File: config.mk
export PLATFORM = asap7
export DESIGN_NAME = sdram_arbiter
export DESIGN_NICKNAME = d
export VERILOG_FILES = /design/src/rtl/sdram_arbiter.sv
export SDC_FILE = /design/constraint.sdc
export NUM_CORES = 1
export LEC_CHECK = 0
export BUFFER_PORTS_ARGS = -buffer_cell BUFx2_ASAP7_75t_R
export CORE_UTILIZATION = 55
export CORNER = TC
export DETAILED_ROUTE_END_ITERATION = 8
export PLACE_DENSITY = 0.87
export SYNTH_ARGS = -nofsm -noshare
export SYNTH_HDL_FRONTEND = slang
export SYNTH_SLANG_ARGS = --single-unit
export TNS_END_PERCENT = 50
File: constraint.sdc
# times in ps, capacitances in fF
create_clock -name clk -period 770 [get_ports clk]
set_input_delay 231 -clock clk [delete_from_list [all_inputs] [get_ports clk]]
set_output_delay 231 -clock clk [all_outputs]
set_load 3 [all_outputs]
File: src/rtl/sdram_arbiter.sv
// sdram_arbiter: shares one SDRAM adapter port between the CPU path (fixed
// priority) and a DMA engine. DMA is protected by a starvation counter and may
// hold a bounded burst lock. A watchdog converts a missing m_ack into an error
// response so neither requester can hang.
module sdram_arbiter #(
    parameter int unsigned ADDR_W    = 24,
    parameter int unsigned MAX_WAIT  = 4,
    parameter int unsigned BURST_MAX = 8,
    parameter int unsigned TIMEOUT   = 255
) (
    input  logic              clk,
    input  logic              resetb,
    // CPU requester (index 0)
    input  logic              cpu_req,
    input  logic              cpu_rwb,
    input  logic [ADDR_W-1:0] cpu_addr,
    input  logic [7:0]        cpu_wdata,
    output logic [7:0]        cpu_rdata,
    output logic              cpu_ack,
    output logic              cpu_err,
    // DMA requester (index 1)
    input  logic              dma_req,
    input  logic              dma_rwb,
    input  logic [ADDR_W-1:0] dma_addr,
    input  logic [7:0]        dma_wdata,
    input  logic              dma_lock,
    output logic [7:0]        dma_rdata,
    output logic              dma_ack,
    output logic              dma_err,
    // Adapter side
    output logic              m_req,
    output logic              m_rwb,
    output logic [ADDR_W-1:0] m_addr,
    output logic [7:0]        m_wdata,
    input  logic [7:0]        m_rdata,
    input  logic              m_ack,
    // Status
    output logic              o_owner,
    output logic              o_busy
);

    typedef enum logic [1:0] {
        ST_IDLE = 2'd0,
        ST_BUSY = 2'd1,
        ST_RESP = 2'd2
    } state_t;

    localparam logic [3:0] LP_MAX_WAIT  = 4'(MAX_WAIT);
    localparam logic [7:0] LP_BURST_MAX = 8'(BURST_MAX);
    localparam logic [7:0] LP_TO_LAST   = 8'(TIMEOUT - 1);

    state_t              r_state;
    state_t              w_next_state;
    logic                w_grant_cpu;
    logic                w_grant_dma;
    logic                w_done;

    logic                r_m_req;
    logic                r_m_rwb;
    logic [ADDR_W-1:0]   r_m_addr;
    logic [7:0]          r_m_wdata;
    logic                r_owner;
    logic                r_busy;
    logic [7:0]          r_cpu_rdata;
    logic                r_cpu_ack;
    logic                r_cpu_err;
    logic [7:0]          r_dma_rdata;
    logic                r_dma_ack;
    logic                r_dma_err;
    logic [7:0]          r_to_cnt;
    logic [3:0]          r_wait_cnt;
    logic [7:0]          r_burst_cnt;
    logic                r_lock_active;

    // Next-state and grant decode; every output of this block is defaulted first.
    always_comb begin
        // NOTE: assigning defaults before the case keeps this block free of inferred latches.
        w_next_state = r_state;
        w_grant_cpu  = 1'b0;
        w_grant_dma  = 1'b0;
        w_done       = 1'b0;
        case (r_state)
            ST_IDLE: begin
                if (dma_req && (!cpu_req ||
                                (r_lock_active && (r_burst_cnt < LP_BURST_MAX)) ||
                                (r_wait_cnt == LP_MAX_WAIT))) begin
                    w_grant_dma  = 1'b1;
                    w_next_state = ST_BUSY;
                end else if (cpu_req) begin
                    w_grant_cpu  = 1'b1;
                    w_next_state = ST_BUSY;
                end
            end
            ST_BUSY: begin
                if (m_ack || (r_to_cnt == LP_TO_LAST)) begin
                    w_done       = 1'b1;
                    w_next_state = ST_RESP;
                end
            end
            ST_RESP: w_next_state = ST_IDLE;
            default: w_next_state = ST_IDLE;
        endcase
    end

    // State register.
    always_ff @(posedge clk or negedge resetb) begin
        // NOTE: sequential state uses non-blocking assignments so every register samples pre-edge values.
        if (!resetb) r_state <= ST_IDLE;
        else         r_state <= w_next_state;
    end

    // Adapter request, latched payload, owner and busy flag.
    always_ff @(posedge clk or negedge resetb) begin
        if (!resetb) begin
            r_m_req   <= 1'b0;
            r_m_rwb   <= 1'b0;
            r_m_addr  <= '0;
            r_m_wdata <= '0;
            r_owner   <= 1'b0;
            r_busy    <= 1'b0;
        end else begin
            r_busy <= (w_next_state != ST_IDLE);
            if (w_grant_dma) begin
                r_m_req   <= 1'b1;
                r_m_rwb   <= dma_rwb;
                r_m_addr  <= dma_addr;
                r_m_wdata <= dma_wdata;
                r_owner   <= 1'b1;
            end else if (w_grant_cpu) begin
                r_m_req   <= 1'b1;
                r_m_rwb   <= cpu_rwb;
                r_m_addr  <= cpu_addr;
                r_m_wdata <= cpu_wdata;
                r_owner   <= 1'b0;
            end else if (w_done) begin
                r_m_req   <= 1'b0;
            end
        end
    end

    // Watchdog: counts BUSY cycles since the grant.
    always_ff @(posedge clk or negedge resetb) begin
        if (!resetb)                     r_to_cnt <= '0;
        else if (w_grant_cpu || w_grant_dma) r_to_cnt <= '0;
        else if (r_state == ST_BUSY)     r_to_cnt <= r_to_cnt + 8'd1;
    end

    // Response capture: one-cycle ack to the owner, rdata/err held until its next response.
    always_ff @(posedge clk or negedge resetb) begin
        if (!resetb) begin
            r_cpu_rdata <= '0;
            r_cpu_ack   <= 1'b0;
            r_cpu_err   <= 1'b0;
            r_dma_rdata <= '0;
            r_dma_ack   <= 1'b0;
            r_dma_err   <= 1'b0;
        end else begin
            r_cpu_ack <= 1'b0;
            r_dma_ack <= 1'b0;
            if (w_done) begin
                if (r_owner) begin
                    r_dma_ack   <= 1'b1;
                    r_dma_err   <= !m_ack;
                    r_dma_rdata <= m_ack ? m_rdata : 8'hFF;
                end else begin
                    r_cpu_ack   <= 1'b1;
                    r_cpu_err   <= !m_ack;
                    r_cpu_rdata <= m_ack ? m_rdata : 8'hFF;
                end
            end
        end
    end

    // Fairness state: DMA starvation counter, burst lock and burst length.
    always_ff @(posedge clk or negedge resetb) begin
        if (!resetb) begin
            r_wait_cnt    <= '0;
            r_burst_cnt   <= '0;
            r_lock_active <= 1'b0;
        end else begin
            if (w_grant_dma) begin
                r_wait_cnt <= '0;
            end else if (w_grant_cpu && dma_req && (r_wait_cnt < LP_MAX_WAIT)) begin
                r_wait_cnt <= r_wait_cnt + 4'd1;
            end

            if (w_grant_cpu) begin
                r_burst_cnt <= '0;
            end else if (w_grant_dma) begin
                if (!r_lock_active)                  r_burst_cnt <= '0;
                else if (r_burst_cnt < LP_BURST_MAX) r_burst_cnt <= r_burst_cnt + 8'd1;
            end

            if (r_state == ST_RESP)                  r_lock_active <= r_owner && dma_lock;
            else if ((r_state == ST_IDLE) && !dma_req) r_lock_active <= 1'b0;
        end
    end

    assign m_req     = r_m_req;
    assign m_rwb     = r_m_rwb;
    assign m_addr    = r_m_addr;
    assign m_wdata   = r_m_wdata;
    assign cpu_rdata = r_cpu_rdata;
    assign cpu_ack   = r_cpu_ack;
    assign cpu_err   = r_cpu_err;
    assign dma_rdata = r_dma_rdata;
    assign dma_ack   = r_dma_ack;
    assign dma_err   = r_dma_err;
    assign o_owner   = r_owner;
    assign o_busy    = r_busy;

endmodule

Word level (Yosys, flattened, before mapping) --
Index checks and enable logic that the tools add are counted. W data, S select, Z words.
Operators by class: add/subtract/negate cells 3, order comparisons 2, eq/ne operators 5, muxes and demuxes 37, bitwise gates (word level) 1, reduce and logical (&&, ||, !) cells 23
Operators by type and width (count):
- $mux W8 | 9
- $mux W24 | 2
- $mux W1 | 20
- $add A8 B1 Y8 const B | 2
- $reduce_bool A2 Y1 | 5
- $eq A8 B8 Y1 const B | 1
- $lt A8 B4 Y1 const B | 1
- $mux W4 | 2
- $logic_and A1 B1 Y1 | 6
- $mux W2 | 3
- $reduce_and A2 Y1 | 3
- $add A4 B1 Y4 const B | 1
- $eq A4 B3 Y1 const B | 1
- $logic_or A1 B1 Y1 | 4
- $lt A4 B3 Y1 const B | 1
- $pmux W2 S2 | 1
- $logic_not A1 Y1 | 3
- $ne A3 B2 Y1 const B | 1
- $reduce_bool A3 Y1 | 1
- $eq A2 B1 Y1 const B | 1
- $eq A2 B2 Y1 const B | 1
- $logic_not A2 Y1 | 1
- $not A1 Y1 | 1
Storage, ports and cells: flip-flop bits (word level) 79, bits of input ports 80, output and inout port bits 56, word-level logic and storage cells 88

Longest topological paths before layout --
Gate-level depths: netlist (run 1).
depth in word-level cells 11, depth in mapped cells 7, depth with buffers taken out 5

Worst setup path after synthesis (run 1) --
No wires, ideal clock.
kind input to register, start input dma_req, end register r_m_addr[18] (netlist: m_addr[18]), library setup time 18.8 ps, arrival 388.8 ps, data required time 751.2 ps, setup slack 362.4 ps, cell stages on the path 6, path buffers 2, cells stage by stage BUFx2 AND3x1 OA21x2 BUFx3 OR2x2 OA21x2
Between the ends: longest elaborated chain between the ends 4, elaborated cells on any way between the ends 7, classes of those cells mux: 5; reduce/logical: 2
RTL lines:
- start: declaration | line 22 | input logic dma_req,
- $logic_and A1 B1 Y1 (*) | line 84 | if (dma_req && (!cpu_req ||
- $mux W1 | line 84
- $mux W1 | line 82 | case (r_state)
- $mux W24 / $reduce_bool A2 Y1 (equally long branches)
- end signal: assignment | line 126 | r_m_addr <= dma_addr;
- end signal: assignment | line 132 | r_m_addr <= cpu_addr;
- end: declaration | line 60 | logic [ADDR_W-1:0] r_m_addr;
Every way passes the cells marked *; elsewhere a longest branch is shown, timed or not. A chain may end at the register's enable or synchronous reset.

Final worst setup path (run 1) --
start register r_owner (netlist: o_owner), end output o_owner
RTL lines:
- start: declaration | line 62 | logic r_owner;
- start signal: assignment | line 119 | r_owner <= 1'b0;
- start signal: assignment | line 128 | r_owner <= 1'b1;
- start signal: assignment | line 134 | r_owner <= 1'b0;
- end: declaration | line 38 | output logic o_owner,
No word-level cell between the ends.

==> impl_metrics.ini, run 1 <==
[outcome]
status = finished, final reports clean

[placed_design]
io_buffers = 135
dp_hpwl_um = 927.1
gp_congestion = 0.5531

[timing]
rsz0062_at_grt = false
finalCriticalPeriod_ps = 527.9
fmaxAchievable_ghz = 1.894
slew_headroom = 0.1816
final.setup.tns_ps = 0
worst_pin_slew_ps = 261.9
fin_skew_ps = 7.661
hold_viol_final = 0
fin_crit_sh = 0.6856
slew_viol_final = 0
setup_violations = 0

[critical_path]
critPathTopFamily = buffers and inverters
cpPeakStageDelay_ps = 106
startpoint_type = flip-flop
cp.buffers_inverters = 2
cp_data_required_time_ps = 539
crit-reg2reg-launch = r_state[0]
crit_type = flip-flop to output port
r2r_end = r_burst_cnt[0]
worstPathCellList = INVx1, BUFx2
crit_fanout = 13
r2r_slack_ps = 412
cp_slowest_cell = DFFASRHQNx1
r2r.worst_path.cells = 5
crit_arrival_ps = 297
critical_path.endpoint_type = output port

[logic_synthesis]
synthCells = 438
synth_cell_type_count = 32
synth_top_cell_by_area = DFFASRHQNx1
syn_area_per_cell_sq_um = 0.1385
ys_top_cells_by_area = DFFASRHQNx1 (49%), OA21x2 (6.6%), AND2x2 (6.3%), AO21x1 (5.9%), INVx1 (5.8%)
yosys.area.top_type_share = 0.4935
ys_seq_elements = 79
synth_seq_area_share = 0.4935
ys.warnings.count = 1
synth_area_sq_um = 60.68

[clocking]
ctsHoldBuffers = 0
numCtsBuffers = 9
cts-resized-gates = 0
clock_tree.buffer_depth = 2
post-cts-setup-buffers = 0
clkTransAtPathRegs_ps = 43
cts_tree = built
clock_sinks = 79
htreeDepth = 3
clk_latency_ps = 69
cts-root-buf = BUFx2

[die]
die-area_sq_um = 156.3
die_h_um = 12.50
fp.coreArea_sq_um = 107.5
initial_core_util = 0.5646
io_pins = 136
core.rowCount = 38
die_w_um = 12.50

[finish]
final_cell_mix = BUFx2 (144), INVx1 (81), DFFASRHQNx1 (79), TIEHIx1 (79), AND2x2 (44)
n_fill_cell = 558
syn_to_final_growth_pct = 25.20
final_nets = 722
final_common_cell = BUFx2
num_antenna_cells = 0
drive_gt1_frac = 0.4405

[routing]
avgViaCountPerCell = 6.372
drtIter0Drc = 152
route.detailed.drc = 0
first_pass_iters = 4
wl_per_cell_um = 1.722
drt-total-wl_um = 1245
ant_nets = 0
vias = 4607

[pwr]
internal_power_w = 0.0003712
power.total_w = 0.0006118
power_density_mw_per_mm2 = 8053
p_comb_frac = 0.538
p_sw_w = 0.0002406
vdd_drop_max_mv = 3.275
swShare = 0.3932
clkPwrFrac = 0.116
p_seq_frac = 0.346
cellLeakagePower_nw = 51.02

[min_path]
min_path_cells = 1
min_from = m_req
worstHoldEndpoint = m_req
worstHoldPathType = flip-flop to flip-flop

[run]
drv_cap = 0

[global_routing]
grt_overflow_total = 0
grt_pass1_wl_um = 2021
grt_usage = 0.1009
grt_max_degree = 55
grt_pass1_vias = 4517
-- cells in the mapped netlist, drive strengths merged --
| cell | number |
|---|---|
| BUF | 22 |
| AND3 | 11 |
| TIEHI | 1 |
| AO221 | 1 |
| AO21 | 41 |
| AND2 | 44 |
| OR2 | 38 |
| AO31 | 3 |
| INV | 81 |
| NAND3 | 1 |
| AOI211 | 1 |
| OR4 | 3 |
| OA21 | 39 |
| XNOR2 | 1 |
| OR5 | 1 |
| AO32 | 3 |
| OAI21 | 4 |
| OA31 | 2 |
| NAND2 | 8 |
| NOR2 | 7 |
| AND4 | 19 |
| DFFASRHQN | 79 |
| AOI21 | 17 |
| OR3 | 6 |
| AND5 | 3 |
| XOR2 | 2 |
-- sequential cells by signal, indices dropped and copies added, names as in the netlist --
signal	cells
m_wdata	8
cpu_ack	1
r_wait_cnt	4
r_burst_cnt	8
o_owner	1
m_rwb	1
r_state	2
m_addr	24
o_busy	1
m_req	1
r_lock_active	1
dma_err	1
dma_ack	1
dma_rdata	8
r_to_cnt	8
cpu_rdata	8
cpu_err	1
-- area by class of cell --
| cell class | instances | area, sq um | area share |
|---|---|---|---|
| Clock buffer | 11 | 1.035 | 0.01363 |
| Clock inverter | 5 | 0.4811 | 0.006333 |
| Inverter | 81 | 3.543 | 0.04663 |
| Multi-Input combinational cell | 255 | 25.28 | 0.3328 |
| Sequential cell | 79 | 29.95 | 0.3942 |
| Tap cell | 76 | 2.216 | 0.02917 |
| Tie cell | 79 | 3.455 | 0.04548 |
| Timing Repair Buffer | 137 | 10.02 | 0.1318 |
-- metrics by stage --
stage               cell area [sq um]  instances  hold slack [ps]  utilization  setup WS [ps]
floorplan                       64.09        516            55.06            -          362.4
CTS                             75.98        723            55.12       0.7069          245.6
detailed placement              74.46        707            57.36       0.6928          276.3
global route                    75.98        723            57.75       0.7069          232.6
global placement                74.46        707            57.07       0.6928          282.4
finish                          75.98        723            55.11       0.7069          242.1
-- cells by family after synthesis --
| logic type | Yosys count | synth area share |
|---|---|---|
| AOI/OAI and AO/OA | 111 | 0.1949 |
| and+or+nand+nor | 141 | 0.2138 |
| DFF | 79 | 0.4935 |
| other | 1 | 0.0007208 |
| xor gates and xnor gates | 3 | 0.007929 |
| buffers and inverters | 103 | 0.08914 |
-- routing by layer --
metal / global-route usage / vias up / routed length [um]
M7: 0 / - / 0
M6: 0 / 0 / 0
M5: 0.04575 / 0 / 89
M4: 0.03665 / 94 / 158
M3: 0.2026 / 352 / 592
M2: 0.2125 / 2420 / 404
M1: - / 1741 / -
-- worst max path at each step --
stage | startpoint | endpoint | slack, ps | cells past startpoint
after floorplan | dma_req | m_addr[18] | 362 | 6
after global placement | cpu_req | r_burst_cnt[0] | 282 | 6
after detailed placement | cpu_req | r_burst_cnt[0] | 276 | 6
after CTS | o_owner | o_owner | 246 | 2
after global routing | o_owner | o_owner | 233 | 2
final | o_owner | o_owner | 242 | 2
-- power by group through the flow --
stage               clock (W)  sequential, W  combinational, W
finish              0.0000709       0.000212          0.000329
global route        0.0000747       0.000215          0.000344
CTS                 0.0000709       0.000212          0.000330
detailed placement          0       0.000216          0.000329
global placement            0       0.000215          0.000324
floorplan                   0       0.000207          0.000269
(Power assumes the default switching activity.)
==> inputs of run 2 (changes only) <==
- ABC_AREA: unset -> 1
- PLACE_DENSITY: 0.87 -> 0.86
- clock period: 770 -> 540 ps (I/O delays scaled with it)
==> impl_metrics.ini, run 2 <==
[critical_path]
critical_path.endpoint_type = output port
crit_arrival_ps = 277
crit_fanout = 13
crit_type = flip-flop to output port
cp_data_required_time_ps = 378
startpoint_type = flip-flop

[clocking]
htreeDepth = 3
cts-root-buf = BUFx4
clk_latency_ps = 65
post-cts-setup-buffers = 0
ctsHoldBuffers = 0
clkTransAtPathRegs_ps = 27
cts_tree = built
numCtsBuffers = 9
clock_tree.buffer_depth = 2
clock_sinks = 79
cts-resized-gates = 0

[routing]
wl_per_cell_um = 1.726
drtIter0Drc = 122
drt-total-wl_um = 1293
ant_nets = 0
avgViaCountPerCell = 6.073
first_pass_iters = 4
route.detailed.drc = 0
vias = 4549

[timing]
fmaxAchievable_ghz = 2.275
whs_ps = 56.72
finalCriticalPeriod_ps = 439.5
worst_pin_slew_ps = 203.5
fin_crit_sh = 0.8139
hold_viol_final = 0
rsz0062_at_grt = false
fin_skew_ps = 4.862
setup_violations = 0
final.setup.tns_ps = 0
slew_headroom = 0.3641
slew_viol_final = 0

[pwr]
vdd_drop_max_mv = 6.242
p_sw_w = 0.0003866
cellLeakagePower_nw = 52.79
internal_power_w = 0.0004608
p_seq_frac = 0.338
power_density_mw_per_mm2 = 10040
p_comb_frac = 0.529
clkPwrFrac = 0.133
swShare = 0.4562

[logic_synthesis]
async_flop_share = 1.000
ys.warnings.count = 1
ys_seq_elements = 79
synth.most_common_cell = INVx1
synth_common_cells = INVx1 (91), NAND2x1 (89), DFFASRHQNx1 (79)
synth_cell_type_count = 26
syn_area_per_cell_sq_um = 0.1517
synth_area_sq_um = 68.58
synth_top_cell_by_area = DFFASRHQNx1
synthCells = 452
yosys.area.top_type_share = 0.4366
ys_top_cells_by_area = DFFASRHQNx1 (44%), NAND2x1 (11%), NAND3x1 (11%), NAND3x2 (8.9%), INVx1 (5.8%)
ys.flop_type = DFFASRHQNx1
synth_seq_area_share = 0.4366

[global_routing]
grt_pass1_wl_um = 2138
grt_usage = 0.09438
grt_overflow_total = 0
grt_max_degree = 44
grt_pass1_vias = 4595

[finish]
final_nets = 742
largest_reg_flops = 24
drive_gt1_frac = 0.2954
final_common_cell = BUFx2
syn_to_final_growth_pct = 23.09
final_cell_mix = BUFx2 (135), INVx1 (91), NAND2x1 (89), DFFASRHQNx1 (79), TIEHIx1 (79)
num_antenna_cells = 0

[placed_design]
io_buffers = 135
gp_congestion = 0.5452
dp_hpwl_um = 1010

[min_path]
worstHoldPathType = flip-flop to flip-flop

[outcome]
status = finished, final reports clean

[die]
io_pins = 136
fp.coreArea_sq_um = 123.1
initial_core_util = 0.5569
die_h_um = 13.17
die_w_um = 13.17
die-area_sq_um = 173.3
core.rowCount = 41

[run]
drv_cap = 0
[run 2: power groups by stage]
stage	Combinational, W	Sequential, W	Clock (W)
CTS	0.000452	0.000287	0.000113
detailed placement	0.000450	0.000292	0
floorplan	0.000361	0.000283	0
global route	0.000471	0.000290	0.000119
global placement	0.000444	0.000290	0
finish	0.000449	0.000286	0.000113
[run 2: final timing paths]
check / startpoint / end / slack (ps) / depth (start not counted)
max in group asynchronous: resetb / m_addr[10] / 295 / 2
worst max-delay path: o_owner / o_owner / 101 / 2
min in group asynchronous: resetb / m_addr[4] / 124 / 1
worst min register to register: cpu_rdata[5] / cpu_rdata[5] / 57 / 1
worst min-delay path: cpu_rdata[5] / cpu_rdata[5] / 57 / 1
worst max register to register: r_state[1] / r_burst_cnt[1] / 209 / 6
[run 2: routing by layer]
layer | vias to the layer above | GRT usage | wire, um
M7 | - | 0 | 0
M6 | 0 | 0 | 0
M1 | 1728 | - | -
M4 | 89 | 0.02544 | 93
M3 | 266 | 0.1889 | 657
M2 | 2466 | 0.2031 | 450
M5 | 0 | 0.04899 | 92
[run 2: metrics by stage]
stage / utilization / instance area (sq um) / total power, W / setup WS (ps) / cells
after global routing: 0.6855 / 84.42 / 0.0008812 / 84.57 / 749
after floorplan: - / 72.00 / 0.0006440 / 197.4 / 530
after detailed placement: 0.6712 / 82.65 / 0.0007422 / 122.1 / 733
after global placement: 0.6712 / 82.65 / 0.0007348 / 129.7 / 733
after CTS: 0.6855 / 84.42 / 0.0008519 / 97.35 / 749
final: 0.6855 / 84.42 / 0.0008475 / 100.5 / 749
[run 2: kinds of logic (layout without fill, tap and decap cells)]
kind of cell / count (synthesis) / after routing / synth area share
XOR/XNOR: 4 / 4 / 0.009354
AND/OR/NAND/NOR: 216 / 216 / 0.3990
AO/OA/AOI/OAI: 40 / 40 / 0.06378
buffers and inverters: 112 / 249 / 0.09056
flip-flops: 79 / 79 / 0.4366
other: 1 / 79 / 0.0006378
[run 2: worst max-delay path: stages (launching register included)]
cell and delay, ps:
DFFASRHQNx1 97, INVx1 71, BUFx2 42
[run 2: area by class of cell]
| class | count | area, sq um |
|---|---|---|
| Multi-Input combinational cell | 260 | 32.40 |
| Tap cell | 82 | 2.391 |
| Sequential cell | 79 | 29.95 |
| Clock inverter | 5 | 0.4957 |
| Fill cell | 636 | 38.72 |
| Clock buffer | 11 | 1.268 |
| Timing Repair Buffer | 141 | 10.37 |
| Tie cell | 79 | 3.455 |
| Inverter | 92 | 4.097 |
==> inputs of run 3 (changes only) <==
- ABC_AREA: 1 -> 0
- CORE_UTILIZATION: 55 -> 53
- PLACE_DENSITY: 0.86 -> 0.85
- clock period: 540 -> 405 ps (I/O delays scaled with it)
==> impl_metrics.ini, run 3 (synthesis results as in run 1) <==
[outcome]
status = finished, final reports clean

[timing]
slew_viol_final = 0
fin_crit_sh = 0.8458
whs_ps = 57.27
final.setup.tns_ps = 0
fin_skew_ps = 5.330
hold_viol_final = 0
setup_violations = 0
worst_pin_slew_ps = 122.4
finalCriticalPeriod_ps = 342.5
fmaxAchievable_ghz = 2.919
slew_headroom = 0.6174
rsz0062_at_grt = false

[clocking]
clock_tree.buffer_depth = 2
ctsHoldBuffers = 0
clk_latency_ps = 65
cts-resized-gates = 0
htreeDepth = 3
cts-root-buf = BUFx4
clock_sinks = 79
post-cts-setup-buffers = 0
clkTransAtPathRegs_ps = 27
cts_tree = built
numCtsBuffers = 9

[placed_design]
dpl_cell_area_sq_um = 74.98
io_buffers = 135
gp_congestion = 0.5322
dp_hpwl_um = 977.7

[die]
fp.coreArea_sq_um = 112.0
die_h_um = 12.70
die-area_sq_um = 161.3
core.rowCount = 39
initial_core_util = 0.5417
die_w_um = 12.70
io_pins = 136

[routing]
wl_per_cell_um = 1.778
ant_nets = 0
route.detailed.drc = 0
avgViaCountPerCell = 6.258
drt-total-wl_um = 1296
first_pass_iters = 3
vias = 4562
drtIter0Drc = 104

[min_path]
min_path_cells = 1
worstHoldEndpoint = dma_rdata[1]
worstHoldPathType = flip-flop to flip-flop
min_from = dma_rdata[1]

[finish]
postLayoutCoreUtil = 0.6853
syn_to_final_growth_pct = 26.50
drive_gt1_frac = 0.4439
post-route-cell-area_sq_um = 76.76
multi_input_area_sq_um = 25.28
final_common_cell = BUFx2
n_fill_cell = 623
num_antenna_cells = 0
final_nets = 726
final_cell_mix = BUFx2 (135), INVx1 (81), DFFASRHQNx1 (79), TIEHIx1 (79), AND2x2 (44)
seqCellArea_sq_um = 29.95
largest_reg_flops = 24

[critical_path]
worstPathCellList = INVx1, BUFx2
critPathTopFamily = flip-flops
r2r_slack_ps = 81
crit_type = flip-flop to output port
critical_path.endpoint_type = output port
cpPeakStageDelay_ps = 99
crit_fanout = 11
r2r.worst_path.cells = 5
startpoint_type = flip-flop
crit-reg2reg-launch = r_state[0]
crit_arrival_ps = 221
cp_data_required_time_ps = 284
cp.buffers_inverters = 2
cp_slowest_cell = DFFASRHQNx1
r2r_end = r_burst_cnt[1]

[global_routing]
grt_max_degree = 55
grt_pass1_wl_um = 2097
grt_overflow_total = 0
grt_usage = 0.09853
grt_pass1_vias = 4510

[pwr]
power.total_w = 0.001188
swShare = 0.3858
cellLeakagePower_nw = 52.25
p_comb_frac = 0.532
power_density_mw_per_mm2 = 15470
clkPwrFrac = 0.128
p_sw_w = 0.0004583
p_seq_frac = 0.340
internal_power_w = 0.0007295
vdd_drop_max_mv = 7.152

[run]
drv_cap = 0
-- run 3: changes by cell type in the layout (fill, tap and decap cells not counted), moves of 4 or more --
cell | before | now
NAND2x1 | 89 | 6
NAND3x1 | 47 | 1
AND2x2 | 4 | 44
OA21x2 | 2 | 39
OR2x2 | 1 | 38
AO21x1 | 8 | 41
NAND3x2 | 21 | 0
NOR2x1 | 20 | 7
INVx1 | 91 | 81
OR3x1 | 0 | 6
AOI21x1 | 21 | 17
-- run 3: how the worst max path moves through the flow --
stage               startpoint            end  slack (ps)  depth (start not counted)
finish                 o_owner        o_owner          62                          2
global route           o_owner        o_owner          53                          2
CTS                    o_owner        o_owner          61                          2
detailed placement     cpu_req  r_wait_cnt[1]          57                          7
global placement       cpu_req     m_wdata[0]          60                          6
floorplan              dma_req     m_addr[18]         107                          6
-- run 3: power groups by stage --
stage / Clock (W) / Combinational [W] / Sequential, W
global placement: 0 / 0.000624 / 0.000409
global route: 0.000161 / 0.000661 / 0.000410
floorplan: 0 / 0.000511 / 0.000394
detailed placement: 0 / 0.000633 / 0.000411
finish: 0.000152 / 0.000632 / 0.000404
CTS: 0.000154 / 0.000635 / 0.000404
-- run 3: area by class of cell --
| type | instances | area share |
|---|---|---|
| Sequential cell | 79 | 0.3901 |
| Multi-Input combinational cell | 255 | 0.3293 |
| Timing Repair Buffer | 141 | 0.1366 |
| Inverter | 81 | 0.04615 |
| Tie cell | 79 | 0.04501 |
| Tap cell | 78 | 0.02963 |
| Clock buffer | 11 | 0.01690 |
| Clock inverter | 5 | 0.006268 |
-- run 3: per-stage QoR --
stage / cells / setup WS [ps]
after global placement: 713 / 59.99
after global routing: 729 / 52.98
after detailed placement: 713 / 56.51
final: 729 / 62.46
after CTS: 729 / 60.64
after floorplan: 516 / 106.9
-- run 3: metal layers --
metal,global-route usage,routed length (um),vias up
M1,-,-,1749
M2,0.2215,455,2415
M3,0.1936,638,310
M4,0.02686,133,88
M5,0.04463,69,0
M6,0,0,0
M7,0,0,-
